**src/rtl/uart_pkg.sv**
```systemverilog
// rtl/uart_pkg.sv - shared FSM encoding and constants for the UART receive controller
package uart_pkg;

  typedef enum logic [1:0] {
    RXC_IDLE    = 2'd0,
    RXC_CAPTURE = 2'd1,
    RXC_ERR_CLR = 2'd2,
    RXC_SETTLE  = 2'd3
  } uart_rx_ctrl_e;

  localparam logic [7:0] ERR_CNT_MAX = 8'hFF;

endpackage

```
**src/rtl/uart_sync_fifo.sv**
```systemverilog
// rtl/uart_sync_fifo.sv - first-word fall-through synchronous FIFO with flush
// Push is accepted when full only if a pop happens in the same cycle.
module uart_sync_fifo #(
  parameter int DATA_WIDTH = 8,
  parameter int FIFO_DEPTH = 4,
  localparam int LVL_W = $clog2(FIFO_DEPTH) + 1,
  localparam int PTR_W = $clog2(FIFO_DEPTH)
) (
  input  logic                  clk_i,
  input  logic                  rst_i,
  input  logic                  push_i,
  input  logic [DATA_WIDTH-1:0] data_i,
  input  logic                  pop_i,
  input  logic                  flush_i,
  output logic [DATA_WIDTH-1:0] data_o,
  output logic                  full_o,
  output logic                  empty_o,
  output logic [LVL_W-1:0]      level_o
);

  logic [DATA_WIDTH-1:0] mem_q [FIFO_DEPTH];
  logic [PTR_W-1:0]      wr_ptr_q;
  logic [PTR_W-1:0]      rd_ptr_q;
  logic [LVL_W-1:0]      level_q;
  logic                  push_en;
  logic                  pop_en;

  assign empty_o = (level_q == '0);
  assign full_o  = (level_q == LVL_W'(FIFO_DEPTH));
  assign pop_en  = pop_i & ~empty_o;
  assign push_en = push_i & (~full_o | pop_en);
  assign data_o  = mem_q[rd_ptr_q];
  assign level_o = level_q;

  // Storage is reset so the head word reads 0 out of reset.
  always_ff @(posedge clk_i or posedge rst_i) begin
    if (rst_i) begin
      wr_ptr_q <= '0;
      rd_ptr_q <= '0;
      level_q  <= '0;
      for (int i = 0; i < FIFO_DEPTH; i++) mem_q[i] <= '0;
    end else if (flush_i) begin
      wr_ptr_q <= '0;
      rd_ptr_q <= '0;
      level_q  <= '0;
    end else begin
      if (push_en) begin
        mem_q[wr_ptr_q] <= data_i;
        wr_ptr_q        <= wr_ptr_q + 1'b1;
      end
      if (pop_en) rd_ptr_q <= rd_ptr_q + 1'b1;
      if (push_en && !pop_en) level_q <= level_q + 1'b1;
      else if (pop_en && !push_en) level_q <= level_q - 1'b1;
    end
  end

endmodule

```
**src/rtl/uart_rx_ctrl.sv**
```systemverilog
// rtl/uart_rx_ctrl.sv - services UART receiver flags, drops errored words, buffers good ones
// Optional error counter built when UART_RX_CTRL_ERR_CNT_EN is defined.
module uart_rx_ctrl
  import uart_pkg::*;
#(
  parameter int DATA_WIDTH = 8,
  parameter int FIFO_DEPTH = 4,
  localparam int LVL_W = $clog2(FIFO_DEPTH) + 1
) (
  input  logic                  clk_i,
  input  logic                  rst_i,
  input  logic                  rx_data_rdy_i,
  input  logic                  rx_data_err_i,
  input  logic [DATA_WIDTH-1:0] rx_data_i,
  output logic                  rx_data_rdy_clr_o,
  output logic                  rx_data_err_clr_o,
  output logic [DATA_WIDTH-1:0] m_data_o,
  output logic                  m_valid_o,
  input  logic                  m_ready_i,
  input  logic                  flush_i,
  output logic [LVL_W-1:0]      fifo_level_o,
  output logic                  overrun_o,
  input  logic                  overrun_clr_i,
  output logic [7:0]            err_cnt_o
);

  uart_rx_ctrl_e state_q, state_d;
  logic          drop_q;
  logic          overrun_q;
  logic          capture;
  logic          push;
  logic          pop;
  logic          lost;
  logic          fifo_full;
  logic          fifo_empty;

  always_ff @(posedge clk_i or posedge rst_i) begin
    if (rst_i) state_q <= RXC_IDLE;
    else       state_q <= state_d;
  end

  // SETTLE gives the receiver an edge to drop its flag before IDLE samples again.
  always_comb begin
    state_d           = state_q;
    rx_data_rdy_clr_o = 1'b0;
    rx_data_err_clr_o = 1'b0;
    case (state_q)
      RXC_IDLE: begin
        if (rx_data_err_i)      state_d = RXC_ERR_CLR;
        else if (rx_data_rdy_i) state_d = RXC_CAPTURE;
      end
      RXC_CAPTURE: begin
        rx_data_rdy_clr_o = 1'b1;
        state_d           = RXC_SETTLE;
      end
      RXC_ERR_CLR: begin
        rx_data_err_clr_o = 1'b1;
        state_d           = RXC_SETTLE;
      end
      RXC_SETTLE: state_d = RXC_IDLE;
      default:    state_d = RXC_IDLE;
    endcase
  end

  assign capture   = (state_q == RXC_CAPTURE);
  assign pop       = ~fifo_empty & m_ready_i;
  assign push      = capture & ~drop_q & (~fifo_full | pop);
  assign lost      = capture & ~drop_q & fifo_full & ~pop & ~flush_i;
  assign m_valid_o = ~fifo_empty;
  assign overrun_o = overrun_q;

  always_ff @(posedge clk_i or posedge rst_i) begin
    if (rst_i) begin
      drop_q    <= 1'b0;
      overrun_q <= 1'b0;
    end else begin
      if (flush_i)                    drop_q <= 1'b0;
      else if (state_q == RXC_ERR_CLR) drop_q <= 1'b1;
      else if (capture)               drop_q <= 1'b0;
      if (lost)               overrun_q <= 1'b1;
      else if (overrun_clr_i) overrun_q <= 1'b0;
    end
  end

`ifdef UART_RX_CTRL_ERR_CNT_EN
  logic [7:0] err_cnt_q;

  always_ff @(posedge clk_i or posedge rst_i) begin
    if (rst_i) err_cnt_q <= 8'd0;
    else if (state_q == RXC_ERR_CLR && err_cnt_q != ERR_CNT_MAX) err_cnt_q <= err_cnt_q + 8'd1;
  end

  assign err_cnt_o = err_cnt_q;
`else
  assign err_cnt_o = 8'd0;
`endif

  uart_sync_fifo #(
    .DATA_WIDTH (DATA_WIDTH),
    .FIFO_DEPTH (FIFO_DEPTH)
  ) u_fifo (
    .clk_i   (clk_i),
    .rst_i   (rst_i),
    .push_i  (push),
    .data_i  (rx_data_i),
    .pop_i   (pop),
    .flush_i (flush_i),
    .data_o  (m_data_o),
    .full_o  (fifo_full),
    .empty_o (fifo_empty),
    .level_o (fifo_level_o)
  );

endmodule
```
**config.mk**
```make
export PLATFORM = asap7
export DESIGN_NAME = uart_rx_ctrl
export DESIGN_NICKNAME = d
export VERILOG_FILES = /design/src/rtl/uart_pkg.sv /design/src/rtl/uart_sync_fifo.sv /design/src/rtl/uart_rx_ctrl.sv
export SDC_FILE = /design/constraint.sdc
export NUM_CORES = 1
export LEC_CHECK = 0
export ABC_CLOCK_PERIOD_IN_PS = 480
export BUFFER_PORTS_ARGS = -buffer_cell BUFx2_ASAP7_75t_R
export CAP_MARGIN = 20
export CORE_UTILIZATION = 37
export CORNER = BC
export DETAILED_ROUTE_END_ITERATION = 6
export GPL_ROUTABILITY_DRIVEN = 0
export PLACE_DENSITY = 0.65
export SYNTH_ARGS = -nofsm -noshare
export SYNTH_HDL_FRONTEND = slang
export SYNTH_SLANG_ARGS = --single-unit
```
**constraint.sdc**
```tcl
# times in ps, capacitances in fF
create_clock -name clk_i -period 480 [get_ports clk_i]
set_input_delay 24 -clock clk_i [delete_from_list [all_inputs] [get_ports clk_i]]
set_output_delay 24 -clock clk_i [all_outputs]
set_load 0.5 [all_outputs]
```
# Word-level counts from Yosys, hierarchy flattened
# Index checks and enable logic that the tools add are counted.
totals:
  register_bits: 43
  in_bits: 15
  out_inout_bits: 23
  wordCells: 76
op_classes:
  addsub: 4
  order_cmp: 3
  eq_ne: 5
  mux: 23
  bitwise: 17
  n_reduce_logical: 14
ops:
  columns: ["cell", "count"]
  rows:
  - ["32-bit bitwise mux", 1]
  - ["8-bit 2-to-1 mux", 3]
  - ["8-bit binary-select mux with 2-bit select", 1]
  - ["8-bit demux with 2-bit select", 1]
  - ["2-bit 2-to-1 mux", 6]
  - ["3-bit 2-to-1 mux", 3]
  - ["1-bit AND", 8]
  - ["1-bit 2-to-1 mux", 7]
  - ["3-bit greater-or-equal comparator (second input constant)", 2]
  - ["2-bit inverter with 3-bit output", 2]
  - ["2-bit case mux with 3 select lines", 1]
  - ["2-bit nonzero test", 3]
  - ["3-bit nonzero test", 2]
  - ["1-bit inverter", 5]
  - ["2-bit by 1-bit adder with 2-bit output (second input constant)", 2]
  - ["2-bit equality test (second input constant)", 2]
  - ["3-bit by 1-bit adder with 3-bit output (second input constant)", 1]
  - ["3-bit equality test (second input constant)", 1]
  - ["1-bit logical AND", 3]
  - ["3-bit zero test", 1]
  - ["3-bit by 1-bit < comparator with 1-bit output (second input constant)", 1]
  - ["3-bit != test (second input constant)", 1]
  - ["3-bit by 1-bit subtractor with 3-bit output (second input constant)", 1]
  - ["2-bit by 1-bit equality test with 1-bit output (second input constant)", 1]
  - ["other kinds (5)", 7]

# Logic depth before layout (Yosys ltp)
# Gate-level depths: netlist of run 1.
logic_depth:
  depth_word: 11
  ltp_mapped: 9
  ltp_nobuf: 9

# Modules after synthesis
# From an unflattened synthesis of run 1, not the netlist that was laid out.
hier_totals:
  cells_unflattened: 281
  hier_area_um2: 36.785
by_module_without_submodules:
  columns: ["module", "instances", "cells_each", "area_per_inst_um2", "seq_area_each_um2"]
  rows:
  - ["uart_sync_fifo", 1, 245, 32.732, 14.784]
  - ["uart_rx_ctrl", 1, 36, 4.053, 1.516]

# Worst setup path before layout of run 1
# No wires, ideal clock.
synth_timing:
  path_kind: "reg2reg"
  from: "register state_q[0]"
  to: "register u_fifo.level_q[2], in the netlist u_fifo.level_o[2]"
  setup_ps: 15.0
  arrival_time_ps: 211.8
  required_time_ps: 465.0
  setup_slack_ps: 253.3
  path_stages_with_launch: 10
  path_buffers: 0
  period_less_slack_ps: 226.7
  cell_sequence: "DFFASRHQNx1 -> INVx1 -> AND3x1 -> AND3x1 -> INVx2 -> FAx1 -> INVx1 -> AND3x1 -> OA33x2 -> AOI21x1"
synth_via:
  elab_chain_len: 7
  elab_cells_between_ends: 10
  cone_classes: "1 x eq/ne; 2 x mux; 3 x bitwise; 4 x reduce/logical"
synth_lines:
  columns: ["element", "line", "rtl"]
  rows:
  - ["start: declaration", "uart_rx_ctrl.sv:27", "uart_rx_ctrl_e state_q, state_d;"]
  - ["start signal: assignment", "uart_rx_ctrl.sv:39", "else state_q <= state_d;"]
  - ["2-bit by 1-bit equality test with 1-bit output *", "uart_rx_ctrl.sv:65", "assign capture = (state_q == RXC_CAPTURE);"]
  - ["1-bit AND * (2 in series)", "uart_rx_ctrl.sv:67", "assign push = capture & ~drop_q & (~fifo_full | pop);"]
  - ["1-bit AND *", "uart_sync_fifo.sv:31", "assign push_en = push_i & (~full_o | pop_en);"]
  - ["1-bit logical AND / 1-bit zero test (equally long branches)", "uart_sync_fifo.sv:52, uart_sync_fifo.sv:53", null]
  - ["3-bit 2-to-1 mux / 1-bit logical AND (equally long branches)", "uart_sync_fifo.sv:52, uart_sync_fifo.sv:53", null]
  - ["3-bit 2-to-1 mux / 3-bit nonzero test (equally long branches)", null, null]
  - ["end signal: assignment", "uart_sync_fifo.sv:52", "if (push_en && !pop_en) level_q <= level_q + 1'b1;"]
  - ["end signal: assignment", "uart_sync_fifo.sv:53", "else if (pop_en && !push_en) level_q <= level_q - 1'b1;"]
  - ["end: declaration", "uart_sync_fifo.sv:24", "logic [LVL_W-1:0] level_q;"]
# Every way passes the cells marked *; elsewhere a longest branch is shown, timed or not.
# A chain may end at the register's enable or synchronous reset.

# Worst setup path in the final report of run 1
layout_timing:
  from: "register u_fifo.rd_ptr_q[0]"
  to: "output m_data_o[7]"
layout_via:
  elab_chain_len: 4
layout_lines:
  columns: ["element", "line", "rtl"]
  rows:
  - ["start: declaration", "uart_sync_fifo.sv:23", "logic [PTR_W-1:0] rd_ptr_q;"]
  - ["start signal: assignment", "uart_sync_fifo.sv:51", "if (pop_en) rd_ptr_q <= rd_ptr_q + 1'b1;"]
  - ["2-bit inverter with 3-bit output (implied by the code)", "uart_sync_fifo.sv:32", "assign data_o = mem_q[rd_ptr_q];"]
  - ["8-bit binary-select mux with 2-bit select", "uart_sync_fifo.sv:32", null]
  - ["8-bit 2-to-1 mux (implied by the code) (2 in series)", "uart_sync_fifo.sv:32", null]
  - ["end: declaration", "uart_rx_ctrl.sv:17", "output logic [DATA_WIDTH-1:0] m_data_o,"]
# Every way passes these cells. The select of a mux whose other input is x is not followed.

==> results of run 1 <==
## path summary, 6_finish.rpt
kind                                         start                 to  slack, ps  cells past startpoint
worst max-delay path            u_fifo.rd_ptr_q[0]        m_data_o[7]        202                      3
worst min-delay path                         rst_i         state_q[1]          2                      3
worst max register to register          state_q[0]  u_fifo.level_o[2]        236                      9
worst min register to register           overrun_o          overrun_o         47                      2
max in group asynchronous                    rst_i    u_fifo.mem_q[7]        441                      3
min in group clk_i                         flush_i  u_fifo.level_o[2]          2                      3
## timing repair
action	CTS	global route
hold buffers	11	0
endpoints found under the hold margin	36	0
resized for setup	0	0
## kinds of logic (layout without fill, tap and decap cells)
family | count (synthesis) | after routing | share of synthesized area (%)
buffers and inverters | 55 | 83 | 11.7
AO/OA/AOI/OAI | 68 | 68 | 19.6
adder cells (fa/ha/maj) | 2 | 2 | 0.953
other | 2 | 51 | 0.249
flip-flops | 43 | 43 | 46.3
XOR/XNOR | 2 | 2 | 0.912
AND/OR/NAND/NOR | 77 | 77 | 20.2
## placed cells by master, fill, tap and decap left out, types with 4 or more instances in the layout
cell and instances:
TIELOx1 8, AO21x1 20, TIEHIx1 43, DFFASRHQNx1 43
OA21x2 33, BUFx2 45, OR5x1 4, NAND2x1 43
INVx1 31, OA211x2 11, AND2x2 5, NOR2x1 10
AND3x1 6
## per-layer routing
layer	vias to the layer above	GRT usage, %	wire length, µm
M1	900	-	-
M2	1286	12.5	249
M3	96	10.7	286
M4	17	2.25	47
M5	0	1.09	14
M6	0	0	0
M7	-	0	0
## registers in the layout, indices dropped and copies added, names as in the netlist
register         count
u_fifo.mem_q        32
state_q              2
overrun_o            1
drop_q               1
u_fifo.level_o       3
u_fifo.rd_ptr_q      2
u_fifo.wr_ptr_q      2
## worst max-delay path: cells and delay by family (launching register included)
kind                   cells  cell delay, ps
DFF                        1             127
buffers and inverters      1              13
AOI/OAI and AO/OA          2              71
## cell type report
cell class,instances,area [µm²]
timing repair buffer,41,3.00
tie,51,2.23
clock buffer,6,0.598
multi-input combinational,149,14.7
fill,494,51.3
sequential,43,16.3
clock inverter,2,0.175
inverter,34,1.55
tap,70,2.04
## where the power goes
group	switching, mW	leakage [nW]	internal, mW
Sequential	0.0634	5.18	0.201
Combinational	0.119	13.8	0.177
Clock	0.0470	0.576	0.0312
## per-stage QoR
step	power (mW)	cells	utilization, %
after CTS	0.643	396	44.2
after global routing	0.665	396	44.2
after global placement	0.561	377	42.4
after detailed placement	0.563	377	42.4
after floorplan	0.512	298	-
final	0.639	396	44.2
==> summary.txt, run 1 <==
Clock tree
  – Clk sinks: 43
  – Clock root cell: BUFx2
  – Number of H-tree levels: 2
  – CTS max path bufs: 2
  – CTS buffer count: 5
  – Clock transition at the registers of the reported paths: 30 ps
  – Post-CTS Repair Setup Buffers: 0
  – Clock Latency Late Sink: 40 ps
  – CTS tree: done

Logic synthesis
  – Seq/Total Area, Yosys: 46.3%
  – Synth Cell Area: 35.2 µm²
  – Count of synthesis-stage warnings from yosys: 1
  – Cell types with the largest area share after synthesis: DFFASRHQNx1 46%, NAND2x1 11%, OA21x2 9.6%, AO21x1 5.0%, INVx1 3.9%
  – Count of distinct cell types in the synthesized netlist: 33
  – Share of flip-flops with an asynchronous set or reset: 100%
  – Cell count after synthesis: 249
  – FF+latch count, synth: 43
  – Most frequently used flop master after synthesis: DFFASRHQNx1
  – Synthesized area divided by synthesized cell count: 0.141 µm²
  – Area share of the largest cell type after synthesis: 46.3%
  – Leading area contributor after synthesis: DFFASRHQNx1
  – Cell types with the highest counts after synthesis: 43 x DFFASRHQNx1, 43 x NAND2x1, 33 x OA21x2

Timing
  – Worst Clk Skew: 3.71 ps
  – Period Utilization, post-route: 57.9%
  – Max-slew violation count: 0
  – Total negative setup slack: 0 ps
  – Remaining max-slew budget at the tightest pin: 33.9%
  – Setup Viol. Count Final: 0
  – Minimum clock period: 278 ps
  – Worst hold margin: 1.51 ps
  – Setup repair after global routing missed its margin: no
  – Worst Setup Slack, final: 202 ps
  – Maximum clock frequency: 3600 MHz
  – Least-Margin Pin Slew: 212 ps
  – Number of hold-slack violations in the final timing report: 0

Die
  – Core region area: 91.9 µm²
  – FP Rows: 35
  – I/O pin cnt: 38
  – Height of the chip: 11.8 µm
  – Starting density of the core: 38.3%
  – Overall die area: 138 µm²
  – Die outline width: 11.8 µm

Place
  – Pre-CTS setup slack: 240 ps
  – Total placed instance area: 39.0 µm²
  – Estimated wirelength of the detail-placed design: 402 µm
  – Number of port buffers: 29

Detailed routing
  – Number of detailed-routing iterations run before antenna repair: 3
  – Detailed-route via count: 2299
  – DRC Markers: 0
  – Total Routed Length: 597 µm
  – Average wire per cell in the routed design: 1.51 µm
  – Final antenna-violating net count: 0
  – Vias per Instance: 5.81
  – Number of DRC violations after detailed-routing iteration 0: 51

Worst setup path
  – WP data required: 456 ps
  – CP cell instances: OA211x2 -> AO21x1 -> BUFx2
  – Maximum net fanout on the critical path: 34
  – Data arrival at the endpoint of the critical path: 254 ps
  – Worst Path Class, Setup: flop to primary output
  – Slowest stage delay, CP: 127 ps
  – Setup crit start kind: flop
  – Master of the slowest instance on the critical path: DFFASRHQNx1
  – Crit path capture type: primary output

Cells and area
  – Layout cell share with drive strength beyond 1: 34.0%
  – Final net count: 341
  – Area added between synthesis and finish: 15.3%
  – Ant diodes: 0
  – Post-route cell area: 40.6 µm²

Run status
  – Result of the run: finished, final reports clean

Power and ir drop
  – LEAKAGE: 19.5 nW
  – Worst vdd rail ir drop: 3.25 mV
  – PwrDens: 15700 mW/mm²

Global route
  – Pin count of the biggest net entering global routing: 44
  – Total track usage: 5.40%
  – Vias in the first global route: 2175
  – Wire length of the first global-routing pass: 980 µm
  – GRT overflow: 0

Worst hold path
  – Worst Hold Class: input port to asynchronous set/reset pin

Flow run
  – Max-capacitance violation count: 0
(Power assumes the default switching activity.)
==> run 2, diff against run 1 <==
--- a/config.mk
+++ b/config.mk
@@ -5,14 +5,14 @@
 export SDC_FILE = /design/constraint.sdc
 export NUM_CORES = 1
 export LEC_CHECK = 0
-export ABC_CLOCK_PERIOD_IN_PS = 480
+export ABC_CLOCK_PERIOD_IN_PS = 229
 export BUFFER_PORTS_ARGS = -buffer_cell BUFx2_ASAP7_75t_R
 export CAP_MARGIN = 20
 export CORE_UTILIZATION = 37
 export CORNER = BC
 export DETAILED_ROUTE_END_ITERATION = 6
 export GPL_ROUTABILITY_DRIVEN = 0
-export PLACE_DENSITY = 0.65
+export PLACE_DENSITY = 0.67
 export SYNTH_ARGS = -nofsm -noshare
 export SYNTH_HDL_FRONTEND = slang
 export SYNTH_SLANG_ARGS = --single-unit
==> constraint.sdc (replaced) <==
# times in ps, capacitances in fF
create_clock -name clk_i -period 229 [get_ports clk_i]
set_input_delay 11.45 -clock clk_i [delete_from_list [all_inputs] [get_ports clk_i]]
set_output_delay 11.45 -clock clk_i [all_outputs]
set_load 0.5 [all_outputs]
==> run 2 against run 1 <==
  * Total power grew 120%
  * Combinational power grew to 2.5 times the previous value
  * Critical path depth grew 7
  * Routed wire length grew 2.5%
  * Highest routed layer unchanged
  * Critical endpoint is now u_fifo.level_o[2]
  * Sequential share of layout area shrank 2.7 points
  * Global-route usage grew 0.18 points
  * Register-to-register slack lost 230 ps
  * Flip-flop and latch count is the same
  * Clock skew shrank 0.24 ps
  * Die area is the same
==> summary.txt, run 2 (synthesis results as in run 1) <==
Run status
  – Result of the run: finished, final reports clean

Global route
  – Total track usage: 5.58%
  – Wire length of the first global-routing pass: 996 µm
  – GRT overflow: 0
  – Vias in the first global route: 2234
  – Pin count of the biggest net entering global routing: 44

Timing
  – Total negative setup slack: 0 ps
  – Least-Margin Pin Slew: 105 ps
  – Maximum clock frequency: 4460 MHz
  – Number of hold-slack violations in the final timing report: 0
  – Minimum clock period: 224 ps
  – Setup Viol. Count Final: 0
  – Worst Clk Skew: 3.47 ps
  – Period Utilization, post-route: 98.0%
  – Max-slew violation count: 0
  – Remaining max-slew budget at the tightest pin: 67.2%

Clock tree
  – CTS buffer count: 5
  – Clock root cell: BUFx2
  – Number of H-tree levels: 2
  – CTS max path bufs: 2
  – Clock Latency Late Sink: 41 ps
  – Clock transition at the registers of the reported paths: 29 ps
  – Clk sinks: 43
  – CTS tree: done

Die
  – FP Rows: 35
  – Overall die area: 138 µm²
  – I/O pin cnt: 38
  – Starting density of the core: 38.3%
  – Die outline width: 11.8 µm
  – Height of the chip: 11.8 µm
  – Core region area: 91.9 µm²

Cells and area
  – Number of flip-flops under the largest register name: 32
  – Top library cells by usage in the layout, fill and taps aside: 59 x BUFx2, 43 x NAND2x1, 43 x DFFASRHQNx1, 43 x TIEHIx1, 33 x OA21x2
  – Register bank with the most flops: u_fifo.mem_q
  – Multi-input gate area in the final layout: 14.9 µm²
  – Final net count: 374
  – Ant diodes: 0
  – Commonest non-fill, non-tap cell in the layout: BUFx2
  – Layout cell share with drive strength beyond 1: 40.7%
  – Area added between synthesis and finish: 23.7%
  – Filler Cell Count: 466
  – Area taken by flip-flops and latches: 16.3 µm²

Detailed routing
  – Vias per Instance: 5.75
  – Number of DRC violations after detailed-routing iteration 0: 29
  – Average wire per cell in the routed design: 1.43 µm
  – Number of detailed-routing iterations run before antenna repair: 3
  – Total Routed Length: 612 µm
  – Final antenna-violating net count: 0
  – Detailed-route via count: 2468
  – DRC Markers: 0

Power and ir drop
  – Worst vdd rail ir drop: 7.33 mV
  – Switching Share: 35.5%
  – Proportion of power drawn by combinational gates: 52.9%
  – LEAKAGE: 22.6 nW
  – Switching power total: 506 µW
  – Relative contribution of sequential cells to total power: 35.6%
  – PwrDens: 32700 mW/mm²
  – Total Power: 1.42 mW
  – Clock group share of total power: 11.6%
  – Internal Dissipation: 917 µW

Worst setup path
  – Destination of the worst register-to-register timing path: u_fifo.level_o[2]
  – WP data required: 257 ps
  – Worst Path Class, Setup: flop to flop
  – Data arrival at the endpoint of the critical path: 253 ps
  – Depth of the worst register-to-register path: 10
  – Startpoint of the lowest-slack register-to-register path: u_fifo.level_o[1]
  – Maximum net fanout on the critical path: 4
  – Crit path capture type: flop
  – Setup crit start kind: flop
  – Reg2Reg Setup Slack: 5 ps

Worst hold path
  – Worst Hold Class: input port to flop
  – Min-Delay Path Depth: 4
  – Hold wc startpoint: rx_data_rdy_i
  – Endpoint, Worst Hold: state_q[0]

Flow run
  – Max-capacitance violation count: 0

Place
  – Estimated wirelength of the detail-placed design: 405 µm
  – Number of port buffers: 29
-- run 2: changes by cell type in the layout (fill, tap and decap cells not counted) --
cell	delta
AND3x1	-1
AND3x4	+1
BUFx2	+14
BUFx3	+19
INVx2	-1
INVx3	+1
NAND3x1	-1
NAND3x2	+1
-- run 2: how the worst max path moves through the flow --
stage               slack, ps           endpoint               from  depth (start not counted)
finish                      5  u_fifo.level_o[2]  u_fifo.level_o[1]                         10
global placement            6  u_fifo.level_o[2]  u_fifo.level_o[0]                          9
global route             -0.6  u_fifo.level_o[2]  u_fifo.level_o[1]                         10
floorplan                   2  u_fifo.level_o[2]         state_q[0]                          9
CTS                         2  u_fifo.level_o[2]  u_fifo.level_o[1]                         10
detailed placement         -1  u_fifo.level_o[2]  u_fifo.level_o[0]                          9
-- run 2: what timing repair did --
item,in CTS,in global routing
endpoints found under the hold margin,67,0
setup endpoints to repair,1,1
setup buffers,3,3
pin swaps,0,4
hold buffers,25,0
resized for setup,0,4
-- run 2: cell type report --
cell class | count | share of cell area [%]
well taps | 70 | 4.69
inverters | 34 | 3.59
clock inverters | 2 | 0.402
repair buffers | 74 | 13.1
multi-input cells | 149 | 34.3
tie cells | 51 | 5.13
clock buffers | 6 | 1.37
flip-flops and latches | 43 | 37.5
-- run 2: layer usage --
layer	track usage (%)	vias up	wire length [µm]
M6	0	0	0
M4	2.46	18	61
M7	0	-	0
M2	13.2	1362	251
M3	10.4	124	285
M1	-	964	-
M5	1.42	0	13
-- run 2: power groups by stage --
stage	Sequential (mW)	Combinational [mW]	Clock (mW)
after floorplan	0.521	0.551	0
after global placement	0.519	0.681	0
after detailed placement	0.520	0.688	0
after CTS	0.505	0.723	0.167
after global routing	0.513	0.792	0.175
final	0.506	0.752	0.165
-- run 2: metrics by stage --
| step | cell area (µm²) | std cells | worst slack (ps) | utilization [%] | hold slack (ps) |
|---|---|---|---|---|---|
| after global routing | 43.5 | 429 | -0.610 | 47.4 | 1.58 |
| after CTS | 43.0 | 426 | 2.34 | 46.8 | 1.83 |
| final | 43.5 | 429 | 4.62 | 47.4 | 2.83 |
| after global placement | 40.1 | 390 | 6.18 | 43.7 | 25.1 |
| after detailed placement | 40.1 | 390 | -1.13 | 43.7 | 25.3 |
| after floorplan | 37.3 | 298 | 2.26 | - | 5.48 |
-- run 2: critical path: stages (launching register included) --
cell	delay, ps
DFFASRHQNx1	49
BUFx3	19
NAND3x2	9
NAND2x2	12
AND3x4	22
INVx3	7
FAx1	29
BUFx3	20
AND4x2	25
OAI21x1	9
AOI21x1	8
==> run 3, diff against run 2 <==
--- a/config.mk
+++ b/config.mk
@@ -5,11 +5,13 @@
 export SDC_FILE = /design/constraint.sdc
 export NUM_CORES = 1
 export LEC_CHECK = 0
+export ABC_AREA = 1
 export ABC_CLOCK_PERIOD_IN_PS = 229
 export BUFFER_PORTS_ARGS = -buffer_cell BUFx2_ASAP7_75t_R
 export CAP_MARGIN = 20
 export CORE_UTILIZATION = 37
 export CORNER = BC
+export CTS_CLUSTER_SIZE = 30
 export DETAILED_ROUTE_END_ITERATION = 6
 export GPL_ROUTABILITY_DRIVEN = 0
 export PLACE_DENSITY = 0.67
==> run 3 against run 2 <==
  * Combinational power shrank 1%
  * Critical path depth shrank 3
  * Worst hold slack lost 1.0 ps
  * Clock skew grew 0.98 ps
  * First-iteration DRC count grew 41%
  * Worst setup slack gained 11 ps
  * Non-clock buffer count shrank 11
==> summary.txt, run 3 <==
Worst setup path
  – CP cell instances: AND2x2 -> NAND2x2 -> NAND2x2 -> INVx3 -> AND4x1 -> NAND2x1 -> NAND2x2
  – Reg2Reg Setup Slack: 15 ps
  – Data arrival at the endpoint of the critical path: 241 ps
  – Worst Path Class, Setup: flop to flop
  – Master of the slowest instance on the critical path: DFFASRHQNx1
  – Family with the most delay on the worst path: simple AND/OR/NAND/NOR gates
  – Setup crit start kind: flop
  – Most frequent cell on the critical path: NAND2x2
  – Crit path capture type: flop
  – WP data required: 257 ps
  – Maximum net fanout on the critical path: 10
  – Slowest stage delay, CP: 53 ps
  – Sum of buffers and inverters on the critical path: 1

Clock tree
  – CTS max path bufs: 2
  – Gates resized, CTS repair: 0
  – CTS tree: done
  – Clock transition at the registers of the reported paths: 28 ps
  – Number of H-tree levels: 2
  – Clk sinks: 43
  – Clock root cell: BUFx2
  – CTS buffer count: 5
  – Clock Latency Late Sink: 41 ps

Timing
  – Maximum clock frequency: 4680 MHz
  – Setup repair after global routing missed its margin: no
  – Worst Clk Skew: 4.45 ps
  – Remaining max-slew budget at the tightest pin: 68.5%
  – Worst hold margin: 1.81 ps
  – Worst Setup Slack, final: 15.5 ps
  – Least-Margin Pin Slew: 101 ps
  – Setup Viol. Count Final: 0
  – Number of hold-slack violations in the final timing report: 0
  – Period Utilization, post-route: 93.2%
  – Total negative setup slack: 0 ps
  – Max-slew violation count: 0
  – Minimum clock period: 214 ps

Cells and area
  – Area added between synthesis and finish: 18.6%
  – Layout cell share with drive strength beyond 1: 29.0%
  – Fin util: 44.8%
  – Top library cells by usage in the layout, fill and taps aside: 85 x NAND2x1, 62 x BUFx2, 48 x INVx1
  – Layout Cells excl Fill: 480
  – Commonest non-fill, non-tap cell in the layout: NAND2x1
  – Final net count: 419
  – Ant diodes: 0
  – Number of flip-flops under the largest register name: 32
  – Register bank with the most flops: u_fifo.mem_q
  – Post-route cell area: 47.7 µm²

Die
  – Die outline width: 12.4 µm
  – Core region area: 106 µm²
  – Height of the chip: 12.4 µm
  – Overall die area: 154 µm²
  – FP Rows: 38
  – I/O pin cnt: 38
  – Starting density of the core: 37.8%

Detailed routing
  – Detailed-route via count: 2667
  – Vias per Instance: 5.56
  – DRC Markers: 0
  – Number of detailed-routing iterations run before antenna repair: 3
  – Final antenna-violating net count: 0
  – Number of DRC violations after detailed-routing iteration 0: 41
  – Average wire per cell in the routed design: 1.50 µm
  – Total Routed Length: 721 µm

Global route
  – Pin count of the biggest net entering global routing: 30
  – Wire length of the first global-routing pass: 1180 µm
  – Vias in the first global route: 2566
  – GRT overflow: 0
  – Total track usage: 6.02%

Place
  – Number of port buffers: 29
  – Total placed instance area: 45.1 µm²
  – Cells after DPL: 445
  – Estimated wirelength of the detail-placed design: 511 µm
  – Pre-CTS setup slack: 20.7 ps

Power and ir drop
  – Total Power: 1.33 mW
  – Worst vdd rail ir drop: 6.93 mV
  – LEAKAGE: 23.5 nW
  – PwrDens: 27800 mW/mm²

Logic synthesis
  – Area share of the largest cell type after synthesis: 40.6%
  – Share of flip-flops with an asynchronous set or reset: 100%
  – Cell types with the highest counts after synthesis: 85 x NAND2x1, 48 x INVx1, 43 x DFFASRHQNx1
  – Most frequently used flop master after synthesis: DFFASRHQNx1
  – Adder-cell share of the synthesized area: 0.508%
  – XOR/XNOR share of the synthesized area: 0%
  – Synthesized area divided by synthesized cell count: 0.132 µm²
  – Cell count after synthesis: 305
  – Count of synthesis-stage warnings from yosys: 1
  – Cell types with the largest area share after synthesis: DFFASRHQNx1 41%, NAND2x1 18%, NAND2x2 13%, AO21x1 7.8%, INVx1 5.2%
  – Largest family of logic cells by synthesized area: simple AND/OR/NAND/NOR gates
  – Count of distinct cell types in the synthesized netlist: 25
  – Area fraction in and, or, nand and nor cells after synthesis: 35.9%
  – FF+latch count, synth: 43
  – Seq/Total Area, Yosys: 40.6%
  – Leading area contributor after synthesis: DFFASRHQNx1
  – Synth Cell Area: 40.2 µm²
  – Compound-Gate Fraction of Synth Area: 11.6%
  – Most frequent cell after synthesis: NAND2x1

Worst hold path
  – Worst Hold Class: input port to asynchronous set/reset pin

Run status
  – Result of the run: finished, final reports clean

Flow run
  – Max-capacitance violation count: 0
-- run 3: kinds of logic (layout without fill, tap and decap cells) --
group | count (synthesis) | count (layout)
simple gates | 138 | 138
buf+inv | 72 | 122
compound gates | 49 | 49
flops | 43 | 43
other cells | 2 | 51
fa+ha+maj | 1 | 1
-- run 3: cell type report --
type	instances	area, µm²
well taps	76	2.22
multi-input cells	188	19.3
inverters	51	2.29
clock inverters	2	0.146
repair buffers	63	4.75
clock buffers	6	0.437
fillers	562	58.7
flip-flops and latches	43	16.3
tie cells	51	2.23
-- run 3: worst paths after layout --
kind                                   startpoint                to  depth (start not counted)
worst max register to register  u_fifo.level_o[1]  u_fifo.mem_q[27]                          7
max in group asynchronous                   rst_i  u_fifo.mem_q[22]                          4
min in group clk_i                  rx_data_err_i        state_q[1]                          5
worst max-delay path            u_fifo.level_o[1]  u_fifo.mem_q[27]                          7
worst min-delay path                        rst_i         overrun_o                          3
worst min register to register         state_q[0]        state_q[1]                          1
-- run 3: repair_timing --
action	CTS	global route
hold buffers	25	2
endpoints found under the hold margin	51	3
setup buffers	0	0
-- run 3: metal layers --
layer  vias up  wire length (µm)  GRT usage (%)
M1        1050                 -              -
M2        1464               273           13.4
M3         131               361           12.5
M4          22                69           1.97
M5           0                17           1.52
M6           0                 0              0
M7           -                 0              0
-- run 3: power breakdown --
part | total (mW) | leakage (nW) | internal (mW) | switching (mW)
logic | 0.743 | 18.6 | 0.330 | 0.412
clock network | 0.136 | 0.359 | 0.0402 | 0.0956
registers | 0.448 | 4.54 | 0.377 | 0.0713
total | 1.33 | 23.5 | 0.748 | 0.579
-- run 3: worst min-delay path: cells and delay by family --
family	cells	cell delay, ps
buffers and inverters	3	61
